==> src/rtl/interfaz_uart_resultado_pkg.sv <==
// bip_pkg: constants and types shared by the halt-to-UART reporter.
//   BIP_N_OPCODE   - opcode field width of a BIP instruction
//   BIP_HLT_OPCODE - opcode value that halts the CPU
//   BYTE_W         - UART byte width
//   CYC_W          - width of the optional cycle counter
//   estado_e       - reporter FSM state encoding
package bip_pkg;

  localparam int          BIP_N_OPCODE   = 5;
  localparam int unsigned BIP_HLT_OPCODE = 0;
  localparam int          BYTE_W         = 8;
  localparam int          CYC_W          = 32;

  typedef enum logic [1:0] {
    EST_IDLE = 2'd0,
    EST_SEND = 2'd1,
    EST_WAIT = 2'd2,
    EST_DONE = 2'd3
  } estado_e;

endpackage

==> src/rtl/interfaz_uart_resultado_if.sv <==
// UART TX handshake between the reporter (master) and the transmitter (slave).
//   tx_start - one-cycle pulse: transmit tx_data
//   tx_data  - byte to transmit
//   tx_done  - one-cycle pulse from the transmitter: byte finished
interface interfaz_uart_resultado_if;
  import bip_pkg::*;

  logic              tx_start;
  logic [BYTE_W-1:0] tx_data;
  logic              tx_done;

  modport master (output tx_start, output tx_data, input tx_done);
  modport slave  (input tx_start, input tx_data, output tx_done);

endinterface

==> src/rtl/interfaz_uart_resultado_serializador_bytes.sv <==
// serializador_bytes: shift register plus down-counting byte counter.
// Ports:
//   i_clock, i_reset - clock, synchronous active-high reset
//   i_load, i_dato   - load the whole word and the byte count N_BYTES
//   i_shift          - drop the current byte (shift right by one byte)
//   o_byte           - current byte, LSB first
//   o_ultimo         - the current byte is the last one
module serializador_bytes
  import bip_pkg::*;
#(
  parameter int N_BYTES = 2
) (
  input  logic                      i_clock,
  input  logic                      i_reset,
  input  logic                      i_load,
  input  logic [N_BYTES*BYTE_W-1:0] i_dato,
  input  logic                      i_shift,
  output logic [BYTE_W-1:0]         o_byte,
  output logic                      o_ultimo
);

  localparam int CNT_W = $clog2(N_BYTES + 1);

  logic [N_BYTES*BYTE_W-1:0] shreg;
  logic [CNT_W-1:0]          cnt;

  always_ff @(posedge i_clock) begin
    if (i_reset) begin
      shreg <= '0;
      cnt   <= '0;
    end else if (i_load) begin
      shreg <= i_dato;
      cnt   <= CNT_W'(N_BYTES);
    end else if (i_shift && (cnt != '0)) begin
      shreg <= shreg >> BYTE_W;
      cnt   <= cnt - CNT_W'(1);
    end
  end

  assign o_byte   = shreg[BYTE_W-1:0];
  // terminal-count compare: the shift that consumes this byte empties the counter
  assign o_ultimo = (cnt == CNT_W'(1));

endmodule

==> src/rtl/interfaz_uart_resultado.sv <==
// interfaz_uart_resultado: on a valid HLT instruction, freezes the CPU and
// sends the accumulator over UART, LSB first, then stays halted until reset.
// Optional build macro INTERFAZ_UART_CICLOS_EN appends a saturating 32-bit
// cycle count (frozen at the HLT edge) after the accumulator bytes.
// Ports:
//   i_clock, i_reset       - clock, synchronous active-high reset
//   i_instruccion, i_valid - instruction stream, opcode in the MSBs
//   i_acc                  - accumulator, captured on the HLT edge
//   tx                     - UART TX handshake (master side)
//   o_halt                 - CPU stall, sticky until reset
//   o_busy                 - bytes still pending
//
// state | meaning
// IDLE  | watching for HLT
// SEND  | tx_start pulse for the current byte
// WAIT  | waiting for tx_done of the current byte
// DONE  | everything sent, halted until reset
module interfaz_uart_resultado
  import bip_pkg::*;
#(
  parameter int                  N_INSTR    = 16,
  parameter int                  N_OPCODE   = BIP_N_OPCODE,
  parameter logic [N_OPCODE-1:0] HLT_OPCODE = N_OPCODE'(BIP_HLT_OPCODE),
  parameter int                  N_DATA     = 16
) (
  input  logic                     i_clock,
  input  logic                     i_reset,
  input  logic [N_INSTR-1:0]       i_instruccion,
  input  logic                     i_valid,
  input  logic [N_DATA-1:0]        i_acc,
  interfaz_uart_resultado_if.master tx,
  output logic                     o_halt,
  output logic                     o_busy
);

  localparam logic [1:0] ST_IDLE = EST_IDLE;
  localparam logic [1:0] ST_SEND = EST_SEND;
  localparam logic [1:0] ST_WAIT = EST_WAIT;
  localparam logic [1:0] ST_DONE = EST_DONE;

  localparam int N_BYTES_ACC = N_DATA / BYTE_W;
`ifdef INTERFAZ_UART_CICLOS_EN
  localparam int N_BYTES = N_BYTES_ACC + CYC_W / BYTE_W;
`else
  localparam int N_BYTES = N_BYTES_ACC;
`endif
  localparam int N_BITS = N_BYTES * BYTE_W;

  logic [1:0]        estado;
  logic              hlt_det;
  logic              ser_load;
  logic              ser_shift;
  logic              ser_ultimo;
  logic [N_BITS-1:0] ser_dato;
  logic [BYTE_W-1:0] ser_byte;
  logic              unused_instr;

  assign hlt_det      = i_valid && (i_instruccion[N_INSTR-1 -: N_OPCODE] == HLT_OPCODE);
  assign unused_instr = ^i_instruccion[N_INSTR-N_OPCODE-1:0];

  always_ff @(posedge i_clock) begin
    if (i_reset) begin
      estado <= ST_IDLE;
    end else begin
      case (estado)
        ST_IDLE: if (hlt_det) estado <= ST_SEND;
        ST_SEND: estado <= ST_WAIT;
        ST_WAIT: if (tx.tx_done) estado <= ser_ultimo ? ST_DONE : ST_SEND;
        default: estado <= ST_DONE;
      endcase
    end
  end

  assign ser_load  = (estado == ST_IDLE) && hlt_det;
  assign ser_shift = (estado == ST_WAIT) && tx.tx_done;

`ifdef INTERFAZ_UART_CICLOS_EN
  logic [CYC_W-1:0] ciclos;
  logic [CYC_W-1:0] ciclos_sig;

  assign ciclos_sig = (ciclos == '1) ? ciclos : ciclos + CYC_W'(1);

  // counts only while IDLE, so the value stops at the HLT edge; the load
  // takes ciclos_sig so the HLT edge itself is included in the count
  always_ff @(posedge i_clock) begin
    if (i_reset) begin
      ciclos <= '0;
    end else if (estado == ST_IDLE) begin
      ciclos <= ciclos_sig;
    end
  end

  assign ser_dato = {ciclos_sig, i_acc};
`else
  assign ser_dato = i_acc;
`endif

  serializador_bytes #(
    .N_BYTES (N_BYTES)
  ) u_serializador (
    .i_clock  (i_clock),
    .i_reset  (i_reset),
    .i_load   (ser_load),
    .i_dato   (ser_dato),
    .i_shift  (ser_shift),
    .o_byte   (ser_byte),
    .o_ultimo (ser_ultimo)
  );

  assign tx.tx_start = (estado == ST_SEND);
  assign tx.tx_data  = ser_byte;
  assign o_halt      = (estado != ST_IDLE);
  assign o_busy      = (estado == ST_SEND) || (estado == ST_WAIT);

endmodule

==> src/flat_wrapper.sv <==
// flat-port wrapper written by rule: the top's interface ports become plain ports
module interfaz_uart_resultado_flat import bip_pkg::*;
#(
  parameter int                  N_INSTR    = 16,
  parameter int                  N_OPCODE   = BIP_N_OPCODE,
  parameter logic [N_OPCODE-1:0] HLT_OPCODE = N_OPCODE'(BIP_HLT_OPCODE),
  parameter int                  N_DATA     = 16
)
  (i_clock, i_reset, i_instruccion, i_valid, i_acc, o_halt, o_busy, tx_tx_start, tx_tx_data, tx_tx_done);
  interfaz_uart_resultado_if tx_i ();
  input  logic i_clock;
  input  logic i_reset;
  input  logic [N_INSTR-1:0] i_instruccion;
  input  logic i_valid;
  input  logic [N_DATA-1:0] i_acc;
  output logic o_halt;
  output logic o_busy;
  output wire logic [$bits(tx_i.tx_start)-1:0] tx_tx_start;
  output wire logic [$bits(tx_i.tx_data)-1:0] tx_tx_data;
  input wire logic [$bits(tx_i.tx_done)-1:0] tx_tx_done;
  assign tx_tx_start = tx_i.tx_start;
  assign tx_tx_data = tx_i.tx_data;
  assign tx_i.tx_done = tx_tx_done;
  interfaz_uart_resultado #(.N_INSTR(N_INSTR), .N_OPCODE(N_OPCODE), .HLT_OPCODE(HLT_OPCODE), .N_DATA(N_DATA)) u_core (.i_clock(i_clock), .i_reset(i_reset), .i_instruccion(i_instruccion), .i_valid(i_valid), .i_acc(i_acc), .tx(tx_i), .o_halt(o_halt), .o_busy(o_busy));
endmodule
==> config.mk <==
export PLATFORM = asap7
export DESIGN_NAME = interfaz_uart_resultado_flat
export DESIGN_NICKNAME = d
export VERILOG_FILES = /design/src/rtl/interfaz_uart_resultado_pkg.sv /design/src/rtl/interfaz_uart_resultado_if.sv /design/src/rtl/interfaz_uart_resultado_serializador_bytes.sv /design/src/rtl/interfaz_uart_resultado.sv /design/src/flat_wrapper.sv
export SDC_FILE = /design/constraint.sdc
export NUM_CORES = 1
export LEC_CHECK = 0
export BUFFER_PORTS_ARGS = -buffer_cell BUFx2_ASAP7_75t_R
export CORE_MARGIN = 3
export CORE_UTILIZATION = 40
export CORNER = BC
export CTS_CLUSTER_DIAMETER = 50
export DETAILED_ROUTE_END_ITERATION = 10
export HOLD_SLACK_MARGIN = 15.0
export PLACE_DENSITY = 0.79
export SLEW_MARGIN = 20
export SYNTH_ARGS = -nofsm -noshare
export SYNTH_HDL_FRONTEND = slang
export SYNTH_SLANG_ARGS = --single-unit
==> constraint.sdc <==
# times in ps, capacitances in fF
create_clock -name i_clock -period 310 [get_ports i_clock]
set_input_delay 0 -clock i_clock [delete_from_list [all_inputs] [get_ports i_clock]]
set_output_delay 0 -clock i_clock [all_outputs]
set_load 2 [all_outputs]
==> flow_summary.toml, run 1 <==
[run_status]
status = "finished, final reports clean"

[route]
first_pass_iters = 2
wl_per_cell_microns = 1.63
via_per_inst = 5.23
ant_nets = 0
routed_wl_microns = 412
drc = 0
drt_iter0_markers = 20
vias = 1318

[yosys]
syn-num-nets = 146
avgSynthCellArea_sq_um = 0.125
seq_area_frac_synth_pct = 42.3
yosys_warnings = 1
synth_cells = 110
synth-seq-cells = 20
synth_cell_types = 20
syn_area_sq_um = 13.8

[layout]
drive_gt1_share_pct = 59.0
fin_area_sq_um = 22.2
nets = 249
diodes = 0
fillers = 136
syn2layout_area_growth_pct = 61.0

[place]
placed_cell_area_sq_um = 16.2
hpwl_microns = 247
place_congestion = 0.452
port_buffers = 35

[floorplan]
die_x_microns = 11.9
die_area_sq_um = 141
initial_core_util_pct = 43.7
core_sq_um = 31.5
dieHeight_microns = 11.9
row_count = 20
io-pin-count = 47

[setup_path]
critPathLaunchType = "flip-flop"
crit_path_end = "u_core.u_serializador.shreg[4]"
r2r-end = "u_core.u_serializador.shreg[4]"
critPathRequiredTime_ps = 338
crit_path_max_fanout = 16
crit_start = "u_core.estado[0]"
r2r_cells = 5
r2r_setup_slack_ps = 110
critPathCaptureType = "flip-flop"
critical_path_arrival_ps = 228
timing.rr.start = "u_core.estado[0]"
path_class = "flip-flop to flip-flop"

[clock_tree]
root_buffer = "BUFx2"
cts_tree = "done"
ctsResizeCount = 0
clkSinkCount = 20
ctsHoldBuffers = 78
postCtsSetupBuffers = 0
cts_buffers = 3
cts.path.max_buffers = 2
insertion_delay_ps = 35
htree_levels = 1
clk_pin_slew_worst_paths_ps = 25

[global_route]
m3_usage_pct = 7.88
first_global_vias = 1354
grt_first_pass_wirelength_microns = 633
m4_usage_pct = 1.76
grt_usage_pct = 3.67
grt_max_degree = 18
m2_usage_pct = 5.56
grt-busiest-layer = "M3"
gr-total-overflow = 0

[sta]
final-max-slew-violation-count = 0
fmax_mhz = 4990
worst_slew_pin_slew_ps = 95.3
relSlewSlack_pct = 70.2
finalSetupViolations = 0
min_period_ps = 200
period_share_pct = 64.6
rsz0062_at_grt = "false"
skew_ps = 2.46
tns_ps = 0
hold_viol = 0

[job]
cap_violations = 0

[power]
power_density_nw_per_um2 = 8070
p_leak_uw = 0.0139
ir_drop_mv = 5.52

[hold_path]
hp-class = "primary input to flip-flop"
power by group:
group          internal [uW]  switching (uW)  total [uW]
logic                   19.6            9.61        29.3
registers               97.6           0.703        98.3
clock network           20.9            30.4        51.3
total                    138            40.7         179
how the worst min path moves through the flow:
| stage | slack (ps) | cells after the start | endpoint | startpoint |
|---|---|---|---|---|
| global route | 19 | 6 | u_core.u_serializador.cnt[0] | tx_tx_done |
| CTS | 16 | 6 | u_core.u_serializador.cnt[0] | tx_tx_done |
| global placement | 14 | 2 | u_core.u_serializador.shreg[3] | i_acc[3] |
| floorplan | 3 | 1 | u_core.u_serializador.shreg[0] | i_acc[0] |
| finish | 19 | 6 | u_core.u_serializador.cnt[0] | tx_tx_done |
| detailed placement | 15 | 2 | u_core.u_serializador.shreg[4] | i_acc[4] |
cells in the mapped netlist (all sizes together):
| master | count | share of area, % |
|---|---|---|
| XOR2 | 1 | 1.2 |
| OR3 | 1 | 0.63 |
| AO21 | 3 | 1.9 |
| BUF | 15 | 9.7 |
| OAI21 | 1 | 0.85 |
| AO32 | 16 | 14 |
| AOI21 | 3 | 2.5 |
| NOR3 | 1 | 1.2 |
| INV | 21 | 6.7 |
| AND2 | 4 | 3.0 |
| DFFHQN | 20 | 42 |
| NAND2 | 19 | 12 |
| OR4 | 3 | 2.3 |
| NOR2 | 2 | 1.7 |
cells by family (layout without fill, tap and decap cells):
group,Yosys count,count (layout),synth area share (%)
buffers and inverters,36,138,16.4
AND/OR/NAND/NOR,30,30,21.3
AO/OA/AOI/OAI,23,23,18.8
flip-flops,20,20,42.3
XOR/XNOR,1,1,1.16
worst max-delay path, stage by stage, from the launching register on:
cell and delay (ps):
DFFHQNx1 61, NAND2x1 20, OR3x1 59, NAND2x1 18, AO32x1 19, BUFx2 13
routing by layer:
| layer | vias to the layer above | routed length (microns) |
|---|---|---|
| M1 | 560 | - |
| M2 | 657 | 111 |
| M3 | 73 | 214 |
| M4 | 28 | 38 |
| M5 | 0 | 48 |
| M6 | 0 | 0 |
| M7 | - | 0 |
sequential cells by signal, indices dropped and copies added, names as in the netlist:
register                     count
u_core.u_serializador.shreg     16
u_core.estado                    2
u_core.u_serializador.cnt        2
per-stage QoR:
stage,std cells,utilization (%),power (uW),setup WS [ps],hold slack [ps]
6_report,252,70.4,179,110,18.6
4_1_cts,252,70.4,178,111,16.5
3_3_place_gp,170,51.3,115,124,14.4
2_1_floorplan,110,-,109,139,2.62
5_1_grt,252,70.4,183,102,18.5
3_5_place_dp,170,51.3,115,121,14.6
area by class of cell:
cell class | count | area (sq um) | area share (%)
clock buffers | 4 | 0.335 | 1.51
inverters | 21 | 0.919 | 4.14
multi-input cells | 54 | 5.69 | 25.6
flip-flops and latches | 20 | 5.83 | 26.3
well taps | 40 | 1.17 | 5.26
repair buffers | 113 | 8.24 | 37.1
placed cells by master (no fill, tap or decap):
master / count
DFFHQNx1: 20
NAND2x2: 1
NOR2x1: 1
AO21x1: 3
XOR2x2: 1
NAND2x1: 18
AND2x2: 3
OR4x1: 2
AND2x4: 1
INVx1: 21
BUFx4f: 1
BUFx2: 116
OR4x2: 1
NOR2x2: 1
OAI21x1: 1
NOR3x1: 1
OR3x1: 1
AOI21x1: 3
AO32x1: 16
Note: power is estimated with default switching activity, not from simulation.
==> run 2, diff against run 1 <==
Settings changed: ABC_AREA set to 1, PLACE_DENSITY 0.79 to 0.76.
Clock period 310 ps to 190 ps, I/O delays scaled along.
==> run 2 against run 1 <==
Against the previous run: worst hold slack improved by 5.4 ps; cell area increased by 17%; worst setup slack got worse by 100 ps; clock-buffer cell count decreased by 1; global-route usage decreased by 0.60 points; sequential cell count unchanged; maximum frequency increased by 9.3%; first-iteration DRC count decreased by 15%; area after synthesis increased by 30%; synthesized cell count increased by 38%; largest cell class is now multi-input gates.
==> flow_summary.toml, run 2 <==
[run_status]
status = "finished, final reports clean"

[setup_path]
crit_path_max_incr_delay_ps = 57
slowest_stage = "DFFHQNx2"
cp.buffers_inverters = 3
crit_path_max_fanout = 10
crit_chain = "NAND2x1 -> BUFx3 -> NOR2x2 -> NAND2x1 -> BUFx2 -> AOI21x1 -> BUFx2"
r2r_setup_slack_ps = 7
critPathLaunchType = "flip-flop"
path_class = "flip-flop to flip-flop"
critical_path_arrival_ps = 220
critPathTopFamily = "buffers and inverters"
critPathRequiredTime_ps = 227
critPathCaptureType = "flip-flop"

[sta]
finalSetupViolations = 0
worst_slew_pin_slew_ps = 77.4
worst_slack_ps = 6.78
tns_ps = 0
min_period_ps = 183
skew_ps = 2.31
rsz0062_at_grt = "false"
final-max-slew-violation-count = 0
hold_viol = 0
fmax_mhz = 5460
period_share_pct = 96.4
relSlewSlack_pct = 75.8

[layout]
finalNonFillerCells = 291
fillers = 212
drive_gt1_share_pct = 51.0
reg.largest.list = "u_core.u_serializador.shreg x16, u_core.estado x2, u_core.u_serializador.cnt x2"
fin_area_sq_um = 25.9
mostFrequentLayoutCell = "BUFx2"
largest_reg_flops = 16
diodes = 0
top_register = "u_core.u_serializador.shreg"
nets = 282
final_core_util_pct = 62.9
syn2layout_area_growth_pct = 45.3
final_cell_mix = "101 x BUFx2, 32 x INVx1, 25 x NAND2x1"

[yosys]
synth_cells = 152
avgSynthCellArea_sq_um = 0.117
netlist.area_leader.share_pct = 32.7
yosysMostFrequentCell = "INVx1"
yosys_warnings = 1
synthTopCellsByArea = "DFFHQNx1 33%, NAND2x1 12%, AOI21x1 12%"
async_reset_ff_share_pct = 0
synthTopCellsByCount = "32 x INVx1, 25 x NAND2x1, 20 x DFFHQNx1"
seq_area_frac_synth_pct = 32.7
synth_cell_types = 20
synth_ff_type = "DFFHQNx1"
synth-seq-cells = 20
synth_top_cell_by_area = "DFFHQNx1"
syn-num-nets = 188
syn_area_sq_um = 17.8

[route]
routed_wl_microns = 385
ant_nets = 0
vias = 1402
first_pass_iters = 2
wl_per_cell_microns = 1.32
drt_iter0_markers = 17
via_per_inst = 4.82
drc = 0

[clock_tree]
root_buffer = "BUFx2"
cts_tree = "done"
insertion_delay_ps = 35
cts_buffers = 3
clkSinkCount = 20
htree_levels = 1
postCtsSetupBuffers = 0
clk_pin_slew_worst_paths_ps = 27
cts.path.max_buffers = 2

[floorplan]
dieHeight_microns = 12.7
die_area_sq_um = 161
die_x_microns = 12.7
row_count = 23
io-pin-count = 47
core_sq_um = 41.2
initial_core_util_pct = 43.3

[job]
cap_violations = 0

[hold_path]
hp-class = "primary input to flip-flop"

[place]
port_buffers = 35
hpwl_microns = 284
placed_cell_area_sq_um = 21.0
place_inst = 224
place_congestion = 0.459
pre_cts_ws_ps = 23.9

[power]
power_density_nw_per_um2 = 11300
p_leak_uw = 0.0164
ir_drop_mv = 5.24

[global_route]
grt_max_degree = 18
grt_first_pass_wirelength_microns = 635
grt_usage_pct = 3.06
first_global_vias = 1423
gr-total-overflow = 0
-- run 2: per-stage QoR --
| stage | power, uW | hold WS (ps) |
|---|---|---|
| 3_3_place_gp | 202 | 18.4 |
| 2_1_floorplan | 188 | 4.05 |
| 6_report | 293 | 24.0 |
| 4_1_cts | 294 | 23.5 |
| 3_5_place_dp | 202 | 18.5 |
| 5_1_grt | 303 | 24.5 |
-- run 2: path summary, 6_finish.rpt --
check / from / to / cells past startpoint
worst max-delay path: u_core.estado[0] / u_core.u_serializador.shreg[8] / 7
worst min-delay path: tx_tx_done / u_core.u_serializador.cnt[1] / 7
worst max register to register: u_core.estado[0] / u_core.u_serializador.shreg[8] / 7
worst min register to register: u_core.u_serializador.shreg[12] / u_core.u_serializador.shreg[12] / 3
-- run 2: timing repair --
item | 4_1_cts | 5_1_grt
resized for setup | 0 | 1
endpoints found under the setup margin | 0 | 8
hold buffers | 63 | 0
endpoints found under the hold margin | 20 | 0
-- run 2: cells by family after synthesis --
kind of cell           Yosys count  share of synthesized area, %
AO/OA/AOI/OAI                   22                          14.4
XOR/XNOR                         1                         0.899
buffers and inverters           45                          13.7
flip-flops                      20                          32.7
AND/OR/NAND/NOR                 64                          38.3
-- run 2: routing by layer --
metal / vias to the layer above / part of all wire, % / global-route usage [%] / routed length (microns)
M1: 630 / - / - / -
M3: 55 / 44 / 5.66 / 170
M7: - / 0 / 0 / 0
M2: 681 / 33 / 5.31 / 126
M6: 0 / 0 / 0 / 0
M4: 36 / 7.3 / 1.07 / 28
M5: 0 / 16 / 3.15 / 61
-- run 2: layout make-up --
| class | instances | area (sq um) | share of cell area, % |
|---|---|---|---|
| inverter | 33 | 1.49 | 5.73 |
| tap | 46 | 1.34 | 5.17 |
| timing repair buffer | 101 | 7.41 | 28.6 |
| clock inverter | 1 | 0.0729 | 0.281 |
| clock buffer | 3 | 0.219 | 0.843 |
| sequential | 20 | 5.85 | 22.5 |
| multi-input combinational | 87 | 9.56 | 36.9 |
-- run 2: worst min-delay path, stage by stage --
cell and delay (ps):
BUFx2 10, BUFx2 11, BUFx2 15, NAND3x2 9, INVx1 6, AO21x1 14, AOI21x1 7
-- run 2: where the power goes --
part / total [uW] / internal (uW) / switching, uW
combinational: 54.0 / 29.2 / 24.8
sequential: 161 / 160 / 0.942
clock: 78.2 / 24.6 / 53.7
total: 293 / 213 / 79.4
